--- src/rtl/fifo_flags.sv ---
// Synchronous FIFO with occupancy flags and sticky overflow/underflow error bits.
// Define FIFO_FWFT_EN for first-word-fall-through reads; default is a registered read.
module fifo_flags #(
  parameter int unsigned DATA_WIDTH      = 6,
  parameter int unsigned ADDR_WIDTH      = 2,
  parameter int unsigned ALMOST_FULL_TH  = 3,
  parameter int unsigned ALMOST_EMPTY_TH = 1
) (
  input  logic                  clk,
  input  logic                  reset,
  input  logic                  push,
  input  logic [DATA_WIDTH-1:0] data_in,
  input  logic                  pop,
  output logic [DATA_WIDTH-1:0] data_out,
  output logic                  valid_out,
  output logic                  full,
  output logic                  almost_full,
  output logic                  empty,
  output logic                  almost_empty,
  output logic [ADDR_WIDTH:0]   count,
  output logic                  error_overflow,
  output logic                  error_underflow
);

  localparam int unsigned DEPTH = 2 ** ADDR_WIDTH;
  localparam int unsigned CW    = ADDR_WIDTH + 1;

  localparam logic [CW-1:0]         DepthCnt = CW'(DEPTH);
  localparam logic [CW-1:0]         AfTh     = CW'(ALMOST_FULL_TH);
  localparam logic [CW-1:0]         AeTh     = CW'(ALMOST_EMPTY_TH);
  localparam logic [CW-1:0]         CntOne   = CW'(1);
  localparam logic [ADDR_WIDTH-1:0] PtrOne   = ADDR_WIDTH'(1);

  logic [DATA_WIDTH-1:0] mem_q [DEPTH];

  logic [ADDR_WIDTH-1:0] wr_ptr_q, wr_ptr_d;
  logic [ADDR_WIDTH-1:0] rd_ptr_q, rd_ptr_d;
  logic [CW-1:0]         count_q, count_d;
  logic                  ovf_q, ovf_d;
  logic                  unf_q, unf_d;
  logic                  push_ok, pop_ok;

  // Acceptance is judged on the registered count; a full FIFO still takes a
  // push when a pop frees a slot on the same edge.
  always_comb begin
    pop_ok   = pop && (count_q != '0);
    push_ok  = push && ((count_q != DepthCnt) || pop_ok);
    wr_ptr_d = push_ok ? wr_ptr_q + PtrOne : wr_ptr_q;
    rd_ptr_d = pop_ok ? rd_ptr_q + PtrOne : rd_ptr_q;
    count_d  = count_q;
    unique case ({push_ok, pop_ok})
      2'b10:   count_d = count_q + CntOne;
      2'b01:   count_d = count_q - CntOne;
      default: count_d = count_q;
    endcase
    ovf_d = ovf_q | (push & ~push_ok);
    unf_d = unf_q | (pop & ~pop_ok);
  end

  always_ff @(posedge clk) begin
    if (reset) begin
      wr_ptr_q <= '0;
      rd_ptr_q <= '0;
      count_q  <= '0;
      ovf_q    <= 1'b0;
      unf_q    <= 1'b0;
    end else begin
      wr_ptr_q <= wr_ptr_d;
      rd_ptr_q <= rd_ptr_d;
      count_q  <= count_d;
      ovf_q    <= ovf_d;
      unf_q    <= unf_d;
    end
  end

  // Storage is not reset; reset only blocks the write.
  always_ff @(posedge clk) begin
    if (!reset && push_ok) begin
      mem_q[wr_ptr_q] <= data_in;
    end
  end

  // Flags decode the count register only, never push/pop directly.
  always_comb begin
    empty           = (count_q == '0);
    full            = (count_q == DepthCnt);
    almost_full     = (count_q >= AfTh) && !full;
    almost_empty    = (count_q != '0) && (count_q <= AeTh);
    count           = count_q;
    error_overflow  = ovf_q;
    error_underflow = unf_q;
  end

`ifdef FIFO_FWFT_EN
  always_comb begin
    data_out  = empty ? '0 : mem_q[rd_ptr_q];
    valid_out = !empty;
  end
`else
  logic [DATA_WIDTH-1:0] data_out_q, data_out_d;
  logic                  valid_out_q, valid_out_d;

  always_comb begin
    data_out_d  = pop_ok ? mem_q[rd_ptr_q] : data_out_q;
    valid_out_d = pop_ok;
  end

  always_ff @(posedge clk) begin
    if (reset) begin
      data_out_q  <= '0;
      valid_out_q <= 1'b0;
    end else begin
      data_out_q  <= data_out_d;
      valid_out_q <= valid_out_d;
    end
  end

  always_comb begin
    data_out  = data_out_q;
    valid_out = valid_out_q;
  end
`endif

endmodule

--- config.mk ---
export PLATFORM = asap7
export DESIGN_NAME = fifo_flags
export DESIGN_NICKNAME = d
export VERILOG_FILES = /design/src/rtl/fifo_flags.sv
export SDC_FILE = /design/constraint.sdc
export NUM_CORES = 1
export LEC_CHECK = 0
export BUFFER_PORTS_ARGS = -buffer_cell BUFx2_ASAP7_75t_R
export CAP_MARGIN = 10
export CORE_MARGIN = 1
export CORE_UTILIZATION = 50
export CORNER = BC
export CTS_BUF_LIST = BUFx16f_ASAP7_75t_R
export DETAILED_ROUTE_END_ITERATION = 10
export GPL_TIMING_DRIVEN = 1
export PLACE_DENSITY = 0.73
export RECOVER_POWER = 50
export SYNTH_ARGS = -nofsm -noshare
export SYNTH_HDL_FRONTEND = slang
export SYNTH_SLANG_ARGS = --single-unit
--- constraint.sdc ---
# times in ps, capacitances in fF
create_clock -name clk -period 230 [get_ports clk]
set_input_delay 0 -clock clk [delete_from_list [all_inputs] [get_ports clk]]
set_output_delay 0 -clock clk [all_outputs]
set_load 2 [all_outputs]
-- Word level (Yosys, flattened, before mapping)
Memories as Yosys holds them, arrays and structs flattened. A register that Yosys moved wholly into a read port is not among the register bits.
Index checks and enable logic that the tools add are counted.
- register bits: 10
- bits in latches: 0
- bits in writable memories: 24
- bits in read-only memories: 0
- bits of input ports: 10
- logic and storage cells: 37
- memories: 1
- add/subtract/negate cells: 4
- multiply operators: 0
- div/mod/pow operators: 0
- order comparisons: 2
- equality and inequality tests: 4
- shifts and indexed selects: 0
- mux-type cells: 3
- bitwise operators: 6
- reductions and logical operators: 11
- memories (name ; words ; width ; rd ports ; clocked after memory_dff ; wr ports ; line ; RTL):
    mem_q ; 4 ; 6 ; 1 ; 1 ; 1 ; 34 ; logic [DATA_WIDTH-1:0] mem_q [DEPTH];
- operators by type and width (cell ; count):
    $pmux W3 S2 ; 1
    $logic_and A1 B1 Y1 ; 5
    $add A2 B1 Y2 const B ; 2
    $add A3 B1 Y3 const B ; 1
    $eq A3 B3 Y1 const B ; 1
    $ge A3 B2 Y1 const B ; 1
    $le A3 B1 Y1 const B ; 1
    $logic_not A3 Y1 ; 1
    $ne A3 B3 Y1 const B ; 1
    $reduce_bool A3 Y1 ; 1
    $sub A3 B1 Y3 const B ; 1
    $and A1 B1 Y1 ; 2
    $eq A2 B1 Y1 const B ; 1
    $eq A2 B2 Y1 const B ; 1
    $logic_not A1 Y1 ; 2
    $mux W1 ; 2
    $not A1 Y1 ; 2
    $or A1 B1 Y1 ; 2
    $reduce_bool A2 Y1 ; 1
    $logic_or A1 B1 Y1 ; 1

-- Logic depth before layout (Yosys ltp)
Gate-level depths: netlist of the first run.
- word-level depth: 7
- depth in mapped cells: 7
- gate-level depth less buffers: 4

-- Least setup slack after synthesis of the first run
No wires, ideal clock.
- kind: register -> register
- from: reg count_q[0] (netlist: count[0])
- to: mem mem_q[3][0]
- setup time: 15.1 ps
- arrival: 150.9 ps
- data required time: 214.9 ps
- path slack: 64.0 ps
- cell stages (with the launch flop): 8
- period minus slack after synthesis: 166.0 ps
- cells stage by stage: DFFHQNx1 -> BUFx6f -> NAND2x1 -> OA211x2 -> BUFx6f -> BUFx12f -> AND3x1 -> AO21x2
- cells in the longest elaborated chain, start to end: 7
- RTL lines (item ; line ; RTL):
    start: declaration ; 38 ; logic [CW-1:0] count_q, count_d;
    start signal: assignment ; 70 ; count_q <= count_d;
    $reduce_bool A3 Y1 ; 46 ; pop_ok = pop && (count_q != '0);
    $logic_and A1 B1 Y1 ; 46 ;
    $logic_or A1 B1 Y1 (*) ; 47 ; push_ok = push && ((count_q != DepthCnt) || pop_ok);
    $logic_and A1 B1 Y1 (*) ; 47 ;
    $logic_and A1 B1 Y1 (*) ; 78 ; if (!reset && push_ok) begin
    $mux W1 (*) ; 78 ;
    $mux W1 (implied by the code) (*) ; 79 ; mem_q[wr_ptr_q] <= data_in;
    end: declaration ; 34 ;
Mark *: on every way between the ends. The rest lies on a longest branch, timed or not.

-- Worst setup path in the final report of the first run
- from: reg count_q[2] (netlist: count[2])
- to: reg data_out_q[2] (netlist: data_out[2]), read port of mem_q
- cells in the longest elaborated chain, start to end: 2
- RTL lines (item ; line ; RTL):
    $reduce_bool A3 Y1 ; 46 ;
    $logic_and A1 B1 Y1 ; 46 ;
    end: declaration ; 100 ; logic [DATA_WIDTH-1:0] data_out_q, data_out_d;
No other way between the ends.
A chain may end at the register's enable or synchronous reset.

==> results of run 1 <==
worst reg2reg max path: stages, from the launching register on:
cell      delay [ps]
DFFHQNx1          37
BUFx2             26
AND3x1            30
OR2x2             35
OR3x1             18
AND3x2            19
Yosys cell counts, types with 3 or more instances:
master,count
OR3x1,10
INVx1,42
OAI21x1,3
XNOR2x2,3
AND3x1,31
AND2x2,4
BUFx2,4
AO21x1,18
DFFHQNx1,40
NOR2x1,4
OA21x2,4
OA211x2,16
BUFx6f,5
AO21x2,8
NAND2x1,25
layout by cell type (no fill, tap or decap):
cell	count
INVx2	2
NOR2x1	4
AND3x2	2
NAND2x1	26
AOI211x1	1
BUFx16f	5
BUFx3	2
BUFx2	36
INVx3	1
AND2x2	4
MAJx2	1
OR2x2	3
OA211x2	16
AOI21x1	2
AND4x1	1
INVx1	42
DFFHQNx1	40
AO21x2	8
OA21x2	4
AO21x1	18
OR4x1	2
AND3x1	31
XNOR2x2	3
OR3x1	10
OAI21x1	3
registers in the layout, summed over array words and instances (netlist names):
register	count
error_underflow	1
valid_out	1
count	3
rd_ptr_q	2
data_out	6
error_overflow	1
wr_ptr_q	2
mem_q	24
power by group through the flow:
stage          clock (mW)  sequential, mW  combinational (mW)
2_1_floorplan           0           0.385               0.162
3_3_place_gp            0           0.389               0.176
3_5_place_dp            0           0.389               0.177
4_1_cts             0.314           0.384               0.181
5_1_grt             0.323           0.386               0.188
6_report            0.311           0.383               0.179
worst max path at each step:
| stage | startpoint | to | cells past startpoint |
|---|---|---|---|
| 2_1_floorplan | count[0] | mem_q[3][0] | 7 |
| 3_3_place_gp | count[0] | data_out[2] | 5 |
| 3_5_place_dp | wr_ptr_q[0] | mem_q[3][3] | 4 |
| 4_1_cts | count[0] | data_out[2] | 5 |
| 5_1_grt | count[2] | data_out[2] | 5 |
| 6_report | count[2] | data_out[2] | 5 |
logic make-up (layout without fill, tap and decap cells):
| group | Yosys count | after routing | share of synthesized area, % |
|---|---|---|---|
| adder cells (fa/ha/maj) | 1 | 1 | 0.457 |
| XOR/XNOR | 3 | 3 | 1.67 |
| AO/OA/AOI/OAI | 52 | 52 | 18.9 |
| AND/OR/NAND/NOR | 83 | 83 | 26.0 |
| buffers and inverters | 55 | 88 | 12.4 |
| flip-flops | 40 | 40 | 40.6 |
per-layer routing:
metal	up-vias	share of wire [%]	global-route usage [%]
M7	-	0	0
M4	19	10	2.87
M3	108	44	12.6
M6	0	0	0
M1	829	-	-
M5	0	2.7	2.43
M2	985	42	16.6
area by class of cell:
cell class                      count  area [um^2]
Inverter                           42         1.84
Timing Repair Buffer               38         2.80
Sequential cell                    40         11.7
Multi-Input combinational cell    139         13.4
Clock buffer                        5         1.60
Tap cell                           54         1.57
Fill cell                         301         21.7
Clock inverter                      3        0.190
==> impl_metrics.toml, run 1 <==
[outcome]
outcome = "complete, no violations"

[logic_synthesis]
synth_warnings = 1
synth_top_cell_by_area = "DFFHQNx1"
netlist.area_leader.share_pct = 40.6
synth_flop_cell = "DFFHQNx1"
syn_inst = 234
postSynth.asyncResetShare_pct = 0
ys_types = 26
ys_ff_latch = 40
ys_seq_area_share_pct = 40.6
synthTopCellsByArea = "DFFHQNx1, AND3x1, NAND2x1"
synth_area_per_cell_um2 = 0.123
synth_area_um2 = 28.7
synth_fp_nets = 244

[clock_network]
cts_root_buffer = "BUFx16f"
cts_inserted_buffers = 5
clk_pin_slew_ps = 9
tritoncts = "done"
postCtsHoldBufs = 8
cts_resized = 0
post-cts-setup-buffers = 0
clk_latency_ps = 32
cts.sinks = 40
ctsHtreeMaxLevel = 2
clockBufferDepth = 2

[power_and_ir_drop]
p_sw_share_pct = 25.6
intPower_uw = 650
seqPwrFrac_pct = 43.9
p_per_area_mw_per_mm2 = 26400
combPwrFrac_pct = 20.5
p_sw_uw = 223
peakVddDrop_v = 0.00689
finalPower_uw = 874
clock_power_share_pct = 35.6
p_leak_nw = 20.5

[sta]
rsz0062_at_grt = "no"
layout_min_cycle_time_ps = 177
final.setup.worst_slack_ps = 52.9
tns_ps = 0
whs_ps = 0.789
finalClockSkew_ps = 2.08
relSlewSlack_pct = 81.2
fmax_mhz = 5650
fin_crit_sh_pct = 77.0
worstMarginPinSlew_ps = 60.2
slew_violations = 0
hold_violations = 0
setup_violations = 0

[detailed_routing]
drt_iter0_drc = 66
drc = 0
routed_wl_um = 479
via_per_inst = 6.05
wl_m2_um = 202
m4_wirelength_um = 50
vias = 1941
wl_per_cell_um = 1.49
ant_nets = 0
firstDrtPassIters = 3
wl_m3_um = 212

[cells_and_area]
final_cells = 321
syn_to_final_growth_pct = 15.0
num_antenna_cells = 0
design_area_um2 = 33.0
nets = 276
drive_gt1_share_pct = 32.6
post-route-util_pct = 60.4

[global_routing]
grt_pass1_vias = 1767
overflow = 0
track_usage_pct = 7.00
grt_pass1_wl_um = 796
grt_max_degree = 27

[floorplan]
die_w_um = 9.58
die_area_um2 = 91.8
core_um2 = 54.7
rows = 27
die_h_um = 9.58
io_pins = 26
start_util_pct = 52.5

[worst_setup_path]
ff2ff_setup_slack_ps = 53
criticalPathCategory = "flop to flop"
reg2regPathDepth = 5
path_max_fanout = 14
worstPathRequired_ps = 251
cp_slowest_cell = "DFFHQNx1"
regToRegEndpoint = "data_out[2]"
crit_chain = "BUFx2, AND3x1, OR2x2, OR3x1, AND3x2"
r2r-start = "count[2]"
cp_top_family = "simple AND/OR/NAND/NOR gates"
crit_path_max_incr_delay_ps = 37
critPathLaunchType = "flop"
worstPathBufferInverterCount = 1
cp_data_arrival_time_ps = 198
crit_path_end_kind = "flop"

[place]
place_inst = 305
gp_congestion = 0.521
place_ws_ps = 67.0
hpwl_um = 351
placed_area_um2 = 30.9
portBuffers = 25

[hold_path]
min_path_type = "input port to flop"
whs_path_depth = 3
whs_endpoint = "error_underflow"
min_from = "pop"

[run]
cap_violations = 0
Note: power is estimated with default switching activity, not from simulation.
==> inputs of run 2 (changes only) <==
--- a/config.mk
+++ b/config.mk
@@ -13,7 +13,7 @@
 export CTS_BUF_LIST = BUFx16f_ASAP7_75t_R
 export DETAILED_ROUTE_END_ITERATION = 10
 export GPL_TIMING_DRIVEN = 1
-export PLACE_DENSITY = 0.73
+export PLACE_DENSITY = 0.75
 export RECOVER_POWER = 50
 export SYNTH_ARGS = -nofsm -noshare
 export SYNTH_HDL_FRONTEND = slang
==> constraint.sdc (replaced) <==
# times in ps, capacitances in fF
create_clock -name clk -period 160 [get_ports clk]
set_input_delay 0 -clock clk [delete_from_list [all_inputs] [get_ports clk]]
set_output_delay 0 -clock clk [all_outputs]
set_load 2 [all_outputs]
==> run 2 against run 1 <==
Register-to-register slack got worse by 48 ps. Cell count rose by 2.8%. Clock skew fell by 0.23 ps. Critical path depth did not move. Die area did not move. Critical path type unchanged. Highest routed layer unchanged.
==> impl_metrics.toml, run 2 (synthesis results as in run 1) <==
[place]
hpwl_um = 369
portBuffers = 25
gp_congestion = 0.512

[global_routing]
grt_max_degree = 27
overflow = 0
grt_pass1_vias = 1748
track_usage_pct = 7.26
grt_pass1_wl_um = 812

[cells_and_area]
largest_reg_flops = 24
n_fill_cell = 301
post-route-util_pct = 62.6
nets = 285
regMostFlops = "mem_q"
num_antenna_cells = 0
final_common_cell = "INVx1"
syn_to_final_growth_pct = 19.3
drive_gt1_share_pct = 36.6
final_cell_mix = "INVx1, DFFHQNx1, BUFx2, AND3x1, NAND2x1"

[power_and_ir_drop]
finalPower_mw = 1.27
seqPwrFrac_pct = 43.6
p_sw_share_pct = 25.7
p_per_area_mw_per_mm2 = 37100
intPower_uw = 944
peakVddDrop_v = 0.00971
clock_power_share_pct = 35.0
p_leak_nw = 22.2
combPwrFrac_pct = 21.4
p_sw_uw = 327

[clock_network]
tritoncts = "done"
cts_inserted_buffers = 5
clockBufferDepth = 2
ctsHtreeMaxLevel = 2
clk_pin_slew_ps = 8
cts.sinks = 40
cts_root_buffer = "BUFx16f"
clk_latency_ps = 31

[sta]
hold_violations = 0
fin_crit_sh_pct = 96.6
fmax_mhz = 6470
layout_min_cycle_time_ps = 155
finalClockSkew_ps = 1.85
worstMarginPinSlew_ps = 50.7
setup_violations = 0
slew_violations = 0
relSlewSlack_pct = 84.2

[worst_setup_path]
criticalPathCategory = "flop to flop"
crit_chain = "NAND2x2, BUFx3, OA211x2, AND3x1, AO21x1"
worstPathRequired_ps = 181
critPathLaunchType = "flop"
crit_path_max_incr_delay_ps = 48
cp_data_arrival_time_ps = 176
path_max_fanout = 7
crit_path_end_kind = "flop"
cp_slowest_cell = "DFFHQNx2"

[detailed_routing]
routed_wl_um = 506
via_per_inst = 6.08
ant_nets = 0
top_layer_used = "M5"
m4_wirelength_um = 53
firstDrtPassIters = 3
drt_iter0_drc = 46
vias = 2006
wl_m3_um = 234
wl_per_cell_um = 1.53
wl_m2_um = 204
drc = 0

[floorplan]
rows = 27
io_pins = 26
die_h_um = 9.58
die_area_um2 = 91.8
core_um2 = 54.7
die_w_um = 9.58
start_util_pct = 52.5

[hold_path]
min_path_type = "input port to flop"

[outcome]
outcome = "complete, no violations"

[run]
cap_violations = 0
## run 2: cell count changes in the layout (fill, tap and decap cells not counted), sizes merged
cell  before  now
BUF       43   52
## run 2: metrics by stage
step	std cells	TNS, ps	hold slack (ps)	instance area (um^2)	worst slack (ps)
floorplan	234	-58.3	-5.27	28.9	-5.47
global placement	313	0	15.4	31.8	6.60
detailed placement	313	0	15.1	31.8	5.00
CTS	329	0	0.871	34.2	4.26
global route	330	-0.0550	0.945	34.3	-0.0550
finish	330	0	0.782	34.3	5.37
## run 2: critical path, delay by kind of cell, from the launching register on
family / cells / cell delay (ps)
AOI/OAI and AO/OA: 2 / 42
buffers and inverters: 1 / 17
and+or+nand+nor: 2 / 36
DFF: 1 / 48
## run 2: power groups by stage
stage	Clock [mW]	Combinational (mW)	Sequential, mW
global route	0.457	0.286	0.557
CTS	0.446	0.271	0.554
detailed placement	0	0.265	0.562
finish	0.445	0.272	0.554
global placement	0	0.262	0.562
floorplan	0	0.235	0.554
## run 2: repair_timing
action                     4_1_cts  5_1_grt
hold buffers                     8        0
gates resized for setup          0        1
setup buffers                    0        1
hold endpoints to repair        27        0
setup endpoints to repair        0        1
## run 2: area by class of cell
type | instances | area (um^2) | share of cell area (%)
multi-input combinational | 139 | 13.7 | 39.9
clock buffer | 5 | 1.60 | 4.68
tap | 54 | 1.57 | 4.59
clock inverter | 3 | 0.175 | 0.510
timing repair buffer | 47 | 3.72 | 10.8
inverter | 42 | 1.84 | 5.36
sequential | 40 | 11.7 | 34.1
## run 2: path summary, 6_finish.rpt
path	cells past startpoint	startpoint	slack, ps	endpoint
setup / recovery	5	count[0]	5	mem_q[2][3]
hold / removal	3	pop	0.8	error_underflow
setup reg to reg	5	count[0]	5	mem_q[2][3]
hold reg to reg	1	error_overflow	37	error_overflow
## run 2: per-layer routing
layer,vias up,global-route usage (%)
M7,-,0
M4,18,2.46
M3,119,13.7
M6,0,0
M1,847,-
M5,0,2.43
M2,1022,16.9
